`src/rtl/cpu_pkg.sv`:
```
// Shared CPU definitions: branch condition codes, ALU flag-select encodings
// and the flag/branch unit FSM states.
package cpu_pkg;

  localparam logic [2:0] CC_NEQ    = 3'b000;
  localparam logic [2:0] CC_EQ     = 3'b001;
  localparam logic [2:0] CC_GT     = 3'b010;
  localparam logic [2:0] CC_LT     = 3'b011;
  localparam logic [2:0] CC_GTE    = 3'b100;
  localparam logic [2:0] CC_LTE    = 3'b101;
  localparam logic [2:0] CC_OVFL   = 3'b110;
  localparam logic [2:0] CC_UNCOND = 3'b111;

  localparam logic [1:0] FSEL_NONE = 2'b00;
  localparam logic [1:0] FSEL_Z    = 2'b01;
  localparam logic [1:0] FSEL_ALL  = 2'b10;

  typedef enum logic {
    ST_RUN   = 1'b0,
    ST_FLUSH = 1'b1
  } state_e;

endpackage

```
`src/rtl/branch_cond_eval.sv`:
```
// Combinational evaluation of a branch condition code against the V/Z/N flags.
module branch_cond_eval
  import cpu_pkg::*;
(
  input  logic [2:0] br_cond,
  input  logic       z,
  input  logic       v,
  input  logic       n,
  output logic       cond_true
);

  always_comb begin
    cond_true = 1'b0;
    case (br_cond)
      CC_NEQ:    cond_true = ~z;
      CC_EQ:     cond_true = z;
      CC_GT:     cond_true = ~z & ~n;
      CC_LT:     cond_true = n;
      CC_GTE:    cond_true = z | ~n;
      CC_LTE:    cond_true = n | z;
      CC_OVFL:   cond_true = v;
      CC_UNCOND: cond_true = 1'b1;
      default:   cond_true = 1'b0;
    endcase
  end

endmodule

```
`src/rtl/flag_branch_unit.sv`:
```
// EX-stage flag register (V/Z/N) with addz suppression, plus branch resolution
// driving a one-cycle PC redirect and a FLUSH_CYCLES-long wrong-path flush.
module flag_branch_unit
  import cpu_pkg::*;
#(
  parameter int FLUSH_CYCLES = 2,
  parameter int PC_W         = 16
) (
  input  logic            clk,
  input  logic            rst_n,
  input  logic            stall,
  input  logic            ex_valid,
  input  logic [1:0]      ex_flag_sel,
  input  logic            ex_is_addz,
  input  logic            alu_ov,
  input  logic            alu_zr,
  input  logic            alu_ne,
  input  logic            br_valid,
  input  logic [2:0]      br_cond,
  input  logic [PC_W-1:0] br_target,
  output logic            flag_z,
  output logic            flag_v,
  output logic            flag_n,
  output logic            ex_addz_kill,
  output logic            redirect_o,
  output logic [PC_W-1:0] redirect_pc,
  output logic            flush_o
);

  state_e          state_q, state_d;
  logic [2:0]      cnt_q, cnt_d;
  logic            z_q, z_d;
  logic            v_q, v_d;
  logic            n_q, n_d;
  logic            redirect_q, redirect_d;
  logic [PC_W-1:0] redirect_pc_q, redirect_pc_d;
  logic            flush_q, flush_d;

  logic act;
  logic cond_true;
  logic taken;

  assign act          = ex_valid & ~stall & (state_q == ST_RUN);
  assign ex_addz_kill = ex_valid & ex_is_addz & ~z_q;
  assign taken        = act & br_valid & cond_true;

  branch_cond_eval u_cond (
    .br_cond   (br_cond),
    .z         (z_q),
    .v         (v_q),
    .n         (n_q),
    .cond_true (cond_true)
  );

  always_comb begin
    z_d = z_q;
    v_d = v_q;
    n_d = n_q;
    if (act && !ex_addz_kill) begin
      case (ex_flag_sel)
        FSEL_ALL: begin
          z_d = alu_zr;
          v_d = alu_ov;
          n_d = alu_ne;
        end
        FSEL_Z:    z_d = alu_zr;
        FSEL_NONE: ;
        default:   ;
      endcase
    end
  end

  // cnt counts the flush cycles remaining after the current one, independent of stall.
  always_comb begin
    state_d       = state_q;
    cnt_d         = cnt_q;
    redirect_d    = 1'b0;
    redirect_pc_d = redirect_pc_q;
    flush_d       = flush_q;
    case (state_q)
      ST_RUN: begin
        flush_d = 1'b0;
        if (taken) begin
          redirect_d    = 1'b1;
          redirect_pc_d = br_target;
          flush_d       = 1'b1;
          cnt_d         = 3'(FLUSH_CYCLES - 1);
          state_d       = ST_FLUSH;
        end
      end
      ST_FLUSH: begin
        if (cnt_q == 3'd0) begin
          flush_d = 1'b0;
          state_d = ST_RUN;
        end else begin
          flush_d = 1'b1;
          cnt_d   = cnt_q - 3'd1;
        end
      end
      default: state_d = ST_RUN;
    endcase
  end

  always_ff @(posedge clk or negedge rst_n) begin
    if (!rst_n) begin
      state_q       <= ST_RUN;
      cnt_q         <= 3'd0;
      z_q           <= 1'b0;
      v_q           <= 1'b0;
      n_q           <= 1'b0;
      redirect_q    <= 1'b0;
      redirect_pc_q <= '0;
      flush_q       <= 1'b0;
    end else begin
      state_q       <= state_d;
      cnt_q         <= cnt_d;
      z_q           <= z_d;
      v_q           <= v_d;
      n_q           <= n_d;
      redirect_q    <= redirect_d;
      redirect_pc_q <= redirect_pc_d;
      flush_q       <= flush_d;
    end
  end

  assign flag_z      = z_q;
  assign flag_v      = v_q;
  assign flag_n      = n_q;
  assign redirect_o  = redirect_q;
  assign redirect_pc = redirect_pc_q;
  assign flush_o     = flush_q;

endmodule

```
`config.mk`:
```
export PLATFORM = ihp-sg13g2
export DESIGN_NAME = flag_branch_unit
export DESIGN_NICKNAME = d
export VERILOG_FILES = /design/src/rtl/cpu_pkg.sv /design/src/rtl/branch_cond_eval.sv /design/src/rtl/flag_branch_unit.sv
export SDC_FILE = /design/constraint.sdc
export NUM_CORES = 1
export LEC_CHECK = 0
export BUFFER_PORTS_ARGS = -buffer_cell sg13g2_buf_4
export CORE_MARGIN = 20
export CORE_UTILIZATION = 45
export CTS_CLUSTER_DIAMETER = 100
export DETAILED_ROUTE_END_ITERATION = 10
export GPL_TIMING_DRIVEN = 1
export PLACE_DENSITY = 0.84
export SETUP_SLACK_MARGIN = 0.15
export SLEW_MARGIN = 0
export SYNTH_ARGS = -nofsm -noshare
export SYNTH_HDL_FRONTEND = slang
export SYNTH_HIERARCHICAL = 1
export SYNTH_SLANG_ARGS = --single-unit
```
`constraint.sdc`:
```
create_clock -name clk -period 1.4 [get_ports clk]
set_input_delay 0.14 -clock clk [delete_from_list [all_inputs] [get_ports clk]]
set_output_delay 0.14 -clock clk [all_outputs]
set_load 0.02 [all_outputs]
```
==> results of run 1 <==
==> cells by family (layout without fill, tap and decap cells) <==
| family | Yosys count | count (layout) | share of synthesized area, % |
|---|---|---|---|
| xor gates and xnor gates | 1 | 1 | 0.753 |
| DFF | 24 | 24 | 61.0 |
| AOI/OAI and AO/OA | 10 | 10 | 5.74 |
| buffers and inverters | 6 | 70 | 4.14 |
| and+or+nand+nor | 22 | 22 | 10.5 |
| muxes | 18 | 18 | 17.8 |
==> worst register-to-register path: stages (launching register included) <==
cell	delay, ns
dfrbpq_2	0.21
and2_1	0.08
a221oi_1	0.13
a21o_1	0.13
nand3_1	0.13
inv_4	0.07
buf_8	0.10
mux2_2	0.18
==> layout by cell type, fill, tap and decap left out, types with 2 or more instances in the layout <==
| cell | instances |
|---|---|
| buf_4 | 51 |
| dfrbpq_1 | 22 |
| mux2_1 | 9 |
| mux2_2 | 9 |
| buf_1 | 7 |
| buf_2 | 5 |
| and2_1 | 4 |
| nor2_1 | 4 |
| nand2b_1 | 3 |
| nand2_1 | 3 |
| a21oi_1 | 3 |
| inv_1 | 3 |
| nor2b_1 | 2 |
| a21o_1 | 2 |
| o21ai_1 | 2 |
| dfrbpq_2 | 2 |
| buf_8 | 2 |
| a221oi_1 | 2 |
==> sequential cells by signal, summed over array words and instances, names as in the netlist <==
register	count
flush_o	1
redirect_pc	16
flag_n	1
flag_z	1
redirect_o	1
flag_v	1
cnt_q	3
==> stage by stage <==
step	area [um2]	instances	power (uW)	utilization (%)
2_1_floorplan	1930	81	1810	-
3_3_place_gp	2660	136	2250	67.9
3_5_place_dp	2660	136	2280	67.9
4_1_cts	2720	142	2480	69.4
5_1_grt	2770	145	2600	70.6
6_report	2770	145	2480	70.6
==> metal layers <==
metal | global-route usage (%) | wire length [um] | vias up | share of wire (%)
Metal3 | 8.53 | 1850 | 6 | 45
Metal1 | - | - | 429 | -
Metal2 | 15.0 | 2250 | 366 | 54
Metal4 | 0 | 38 | 0 | 0.92
Metal5 | 0 | 0 | - | 0
==> final cells by class <==
cell class,instances,share of cell area (%)
Clock buffer,5,1.64
Inverter,5,1.25
Multi-Input combinational cell,51,24.2
Sequential cell,24,42.6
Timing Repair Buffer,60,30.3
==> report_power, final <==
part	switching [uW]	internal (uW)
logic	339	490
clock network	136	71.7
registers	126	1310
total	601	1880
==> worst paths after layout <==
check / end / startpoint / cells after the start / slack [ns]
worst max-delay path: redirect_pc[6] / flag_n / 7 / 0.24
worst min-delay path: flag_v / alu_ov / 2 / 0.12
worst max register to register: redirect_pc[6] / flag_n / 7 / 0.24
worst min register to register: cnt_q[2] / cnt_q[2] / 1 / 0.32
max in group asynchronous: redirect_pc[10] / rst_n / 2 / 0.98
min in group asynchronous: redirect_pc[8] / rst_n / 1 / 0.14
==> Yosys cell counts <==
| cell | count |
|---|---|
| a22oi_1 | 1 |
| nand3b_1 | 1 |
| and2_1 | 4 |
| a21o_1 | 2 |
| inv_4 | 1 |
| nand2b_1 | 3 |
| and3_1 | 1 |
| nand3_1 | 1 |
| a221oi_1 | 2 |
| nor3_2 | 1 |
| o21ai_1 | 2 |
| dfrbpq_1 | 24 |
| nand2_1 | 3 |
| inv_2 | 1 |
| nor3_1 | 1 |
| nor2_1 | 4 |
| mux2_2 | 9 |
| nor2b_1 | 2 |
| a21oi_1 | 3 |
| mux2_1 | 9 |
| buf_16 | 1 |
| xnor2_1 | 1 |
| inv_1 | 3 |
| nor2_2 | 1 |
==> timing repair <==
| item | 4_1_cts | 5_1_grt |
|---|---|---|
| hold endpoints to repair | 0 | 0 |
| setup endpoints to repair | 15 | 15 |
| pin swaps | 1 | 0 |
| setup buffers | 1 | 3 |
| resized for setup | 2 | 4 |
==> flow_metrics.tcl, run 1 <==
set metrics [dict create \
    clk_pin_slew_worst_paths_ns 0.07 \
    yosysTopAreaCell "dfrbpq_1" \
    wl_per_cell_um 28.5 \
    synth_cell_types 24 \
    ys_seq_area_share_pct 61.0 \
    worstPathCellList "and2_1 > a221oi_1 > a21o_1 > nand3_1 > inv_4 > buf_8 > mux2_2" \
    grt_pass1_wl_mm 6.43 \
    cp.required_ns 1.48 \
    overflow 0 \
    clock_latency_ns 0.20 \
    start_util_pct 49.2 \
    pre_cts_ws_ns 0.0995 \
    dr.pass1.iters 4 \
    worstPathMaxFanout 8 \
    cts_num_sinks 24 \
    drt_iter0_markers 29 \
    hold_path.class "input pin to flop" \
    syn_area_mm2 0.00193 \
    vias 801 \
    nets 177 \
    diodes 0 \
    crit_family "compound AO/OA/AOI/OAI gates" \
    path_class "flop to flop" \
    layout_setup_ws_ns 0.242 \
    start_kind "flop" \
    final.setup_skew_ns 0.00943 \
    grt_use_total_pct 5.67 \
    die-height_um 105 \
    synth_area_per_cell_um2 23.8 \
    syn-instance-count 81 \
    hpwl_mm 3.49 \
    worst_path_max_delay_cell "dfrbpq_2" \
    syn_nets 111 \
    grt_pass1_vias 862 \
    vdd_drop_max_v 0.00674 \
    worst_pin_slew_ns 0.220 \
    netlist_top_cells_area "dfrbpq_1, mux2_2, mux2_1" \
    hold_ws_ns 0.124 \
    drive_above_1_share_pct 50.3 \
    ant_nets 0 \
    end_kind "flop" \
    critPathBufInv 2 \
    finalHoldViolCount 0 \
    max_freq_mhz 863 \
    p_leak_uw 0.0988 \
    routed_wl_mm 4.14 \
    p_per_area_mw_per_mm2 895 \
    antenna_found_initial 0 \
    grt_max_degree 9 \
    place_congestion 0.527 \
    multi_input_area_um2 671 \
    port_buffers 51 \
    rsz0062_at_grt "false" \
    ys_warn_count 4 \
    hold_buffers 0 \
    ys_ff_latch 24 \
    die_w_um 105 \
    seqCellArea_mm2 0.00118 \
    numCtsBuffers 5 \
    finalSetupViolCount 0 \
    slowest_delay_ns 0.21 \
    io_pins 52 \
    synth_top_area_share_pct 61.0 \
    cts_tree "done" \
    clk_path_buf_depth 2 \
    syn2layout_area_growth_pct 43.7 \
    min_period_over_period_pct 82.7 \
    min_period_ns 1.16 \
    slew_headroom_pct 91.2 \
    drv_slew 0 \
    drv_fanout 0 \
    route.detailed.vias_per_inst 5.52 \
    arrival_ns 1.24 \
    drc 0 \
    root_buffer "buf_2" \
    taps 0 \
    core_area_mm2 0.00392 \
    fin_tns_setup_ns 0 \
    fillers 164 \
    max-cap-violations 0 \
    outcome "complete, no violations" \
    dieArea_mm2 0.0111 \
    row_count 16 \
    h-tree-depth 2 \
]
Power figures use the tool's default switching activity.
==> inputs of run 2 (changes only) <==
--- a/config.mk
+++ b/config.mk
@@ -5,13 +5,14 @@
 export SDC_FILE = /design/constraint.sdc
 export NUM_CORES = 1
 export LEC_CHECK = 0
+export ABC_AREA = 1
 export BUFFER_PORTS_ARGS = -buffer_cell sg13g2_buf_4
 export CORE_MARGIN = 20
 export CORE_UTILIZATION = 45
 export CTS_CLUSTER_DIAMETER = 100
 export DETAILED_ROUTE_END_ITERATION = 10
 export GPL_TIMING_DRIVEN = 1
-export PLACE_DENSITY = 0.84
+export PLACE_DENSITY = 0.81
 export SETUP_SLACK_MARGIN = 0.15
 export SLEW_MARGIN = 0
 export SYNTH_ARGS = -nofsm -noshare
==> constraint.sdc (replaced) <==
create_clock -name clk -period 1.1 [get_ports clk]
set_input_delay 0.11 -clock clk [delete_from_list [all_inputs] [get_ports clk]]
set_output_delay 0.11 -clock clk [all_outputs]
set_load 0.02 [all_outputs]
==> flow_metrics.tcl, run 2 <==
set metrics [dict create \
    synth_common_cells "nand2_1, inv_1, dfrbpq_1" \
    core_area_mm2 0.00447 \
    hold_buffers 0 \
    worst_pin_slew_ns 0.215 \
    worstPathCellList "nor2_2 > inv_2 > nor2_2 > a21oi_2 > nand2_2 > nand2_2 > inv_2 > nand2_2 > buf_8 > buf_2 > o21ai_1" \
    vias 1065 \
    dr.pass1.iters 4 \
    start_util_pct 49.3 \
    clk_path_buf_depth 2 \
    outcome "complete, no violations" \
    report.power.total_uw 3310 \
    syn_nets 171 \
    worst_path_max_delay_cell "dfrbpq_2" \
    p_int_uw 2430 \
    synth_top_area_share_pct 53.3 \
    routed_wl_mm 4.45 \
    path_class "flop to flop" \
    hold_path.class "input pin to flop" \
    clock_latency_ns 0.19 \
    final_cell_mix "buf_4, nand2_1, inv_1, dfrbpq_1, nand2_2" \
    drive_above_1_share_pct 46.2 \
    largest_reg_flops 16 \
    fillers 210 \
    power_frac_clock_pct 11.1 \
    row_count 17 \
    hpwl_mm 3.77 \
    drv_fanout 0 \
    vdd_drop_max_v 0.00559 \
    root_buffer "buf_4" \
    drt_iter0_markers 16 \
    synth_most_common_cell "nand2_1" \
    end_kind "flop" \
    final_cell_count_no_fill 212 \
    cts_tree "done" \
    pre_cts_ws_ns 0.0200 \
    p_per_area_mw_per_mm2 1040 \
    cp.required_ns 1.16 \
    max-cap-violations 0 \
    synth_compound_area_share_pct 8.64 \
    nets 242 \
    layout_setup_ws_ns 0.0745 \
    crit_top_cell "nand2_2" \
    wl_metal2_mm 2.23 \
    port_buffers 51 \
    dpl_cell_area_mm2 0.00293 \
    p_switching_uw 887 \
    muxShareOfSynthArea_pct 0 \
    pwr-share-seq_pct 55.8 \
    grt_pass1_wl_mm 6.98 \
    switching_share_pct 26.8 \
    clk_pin_slew_worst_paths_ns 0.05 \
    arrival_ns 1.08 \
    ys_seq_area_share_pct 53.3 \
    ant_nets 0 \
    taps 0 \
    worstPathMaxFanout 5 \
    grt_use_total_pct 5.34 \
    cts_num_sinks 24 \
    diodes 0 \
    seqCellArea_mm2 0.00118 \
    die-height_um 110 \
    p_leak_uw 0.109 \
    die_w_um 110 \
    final_common_cell "buf_4" \
    drv_slew 0 \
    max_freq_mhz 975 \
    synth_xor_area_share_pct 0.658 \
    ys_ff_latch 24 \
    overflow 0 \
    place_congestion 0.557 \
    io_pins 52 \
    ys.flop_type "dfrbpq_1" \
    dieArea_mm2 0.0121 \
    multi_input_area_um2 773 \
    rsz0062_at_grt "true" \
    crit_family "simple AND/OR/NAND/NOR gates" \
    critPathBufInv 4 \
    combPwrFrac_pct 33.0 \
    start_kind "flop" \
    synth_comb_area_leader "simple AND/OR/NAND/NOR gates" \
    placed_cells 198 \
    syn-instance-count 141 \
    numCtsBuffers 5 \
    finalHoldViolCount 0 \
    slew_headroom_pct 91.4 \
    syn_area_mm2 0.00220 \
    dr_wl_metal4_um 39 \
    grt_pass1_vias 1103 \
    antenna_found_initial 0 \
    synth_area_per_cell_um2 15.6 \
    finalSetupViolCount 0 \
    final.setup_skew_ns 0.00536 \
    slowest_delay_ns 0.21 \
    min_period_over_period_pct 93.2 \
    syn2layout_area_growth_pct 44.1 \
    synth_simple_gate_area_share_pct 23.5 \
    synth_cell_types 18 \
    wl_per_cell_um 21.0 \
    ys_warn_count 4 \
    fin_area_mm2 0.00318 \
    min_period_ns 1.03 \
    grt_max_degree 9 \
    drc 0 \
    netlist_top_cells_area "dfrbpq_1, nand2_1, o21ai_1" \
    h-tree-depth 2 \
    dr_wl_metal3_mm 2.18 \
    fin_tns_setup_ns 0 \
    route.detailed.vias_per_inst 5.02 \
    yosysTopAreaCell "dfrbpq_1" \
]
run 2: changes by cell type after synthesis, sizes merged, moves of 2 or more:
cell	previous run	this run
and2	4	0
nand2	3	44
nand2b	3	0
nand3	1	9
a221oi	2	0
o21ai	2	17
mux2	18	0
buf	1	4
nor2	5	8
inv	5	29
run 2: final cells by class:
cell class | instances | area share (%)
multi-input combinational | 84 | 24.3
timing repair buffer | 68 | 30.3
inverter | 29 | 5.48
clock buffer | 7 | 2.74
sequential | 24 | 37.1
run 2: stage by stage:
stage          hold slack [ns]  util (%)
6_report                0.0808      71.0
5_1_grt                 0.0739      71.0
4_1_cts                 0.0741      68.1
3_5_place_dp             0.275      65.5
3_3_place_gp             0.269      65.5
2_1_floorplan            0.207         -
run 2: cells by family after synthesis:
logic type | count (synthesis)
XOR/XNOR | 1
AO/OA/AOI/OAI | 20
AND/OR/NAND/NOR | 63
buffers and inverters | 33
flip-flops | 24
run 2: worst min-delay path: stages:
cell,delay (ns)
buf_4,0.06
inv_1,0.03
o21ai_1,0.05
run 2: worst paths after layout:
| path | from | end | slack [ns] | cells after the start |
|---|---|---|---|---|
| setup / recovery | flag_n | redirect_pc[14] | 0.07 | 11 |
| hold / removal | br_target[2] | redirect_pc[2] | 0.08 | 3 |
| setup reg to reg | flag_n | redirect_pc[14] | 0.07 | 11 |
| hold reg to reg | redirect_pc[7] | redirect_pc[7] | 0.29 | 2 |
| max in group asynchronous | rst_n | redirect_pc[4] | 0.70 | 2 |
| min in group asynchronous | rst_n | redirect_pc[14] | 0.13 | 1 |
run 2: repair_timing:
| item | CTS | global route |
|---|---|---|
| endpoints found under the setup margin | 18 | 21 |
| setup buffers | 2 | 5 |
| pin swaps | 0 | 2 |
| hold endpoints to repair | 0 | 0 |
| gates resized for setup | 4 | 16 |
run 2: per-layer routing:
metal   vias up  share of wire [%]  track usage (%)
Metal1      589                  -                -
Metal2      466                 50             12.3
Metal3       10                 49             9.36
Metal4        0               0.88                0
Metal5        -                  0                0
run 2: power groups by stage:
| stage | logic (uW) | registers (uW) | clock network, uW |
|---|---|---|---|
| CTS | 1060 | 1850 | 378 |
| detailed placement | 1040 | 1870 | 0 |
| finish | 1090 | 1850 | 368 |
| global placement | 1010 | 1860 | 0 |
| floorplan | 340 | 2010 | 0 |
| global route | 1180 | 1880 | 404 |
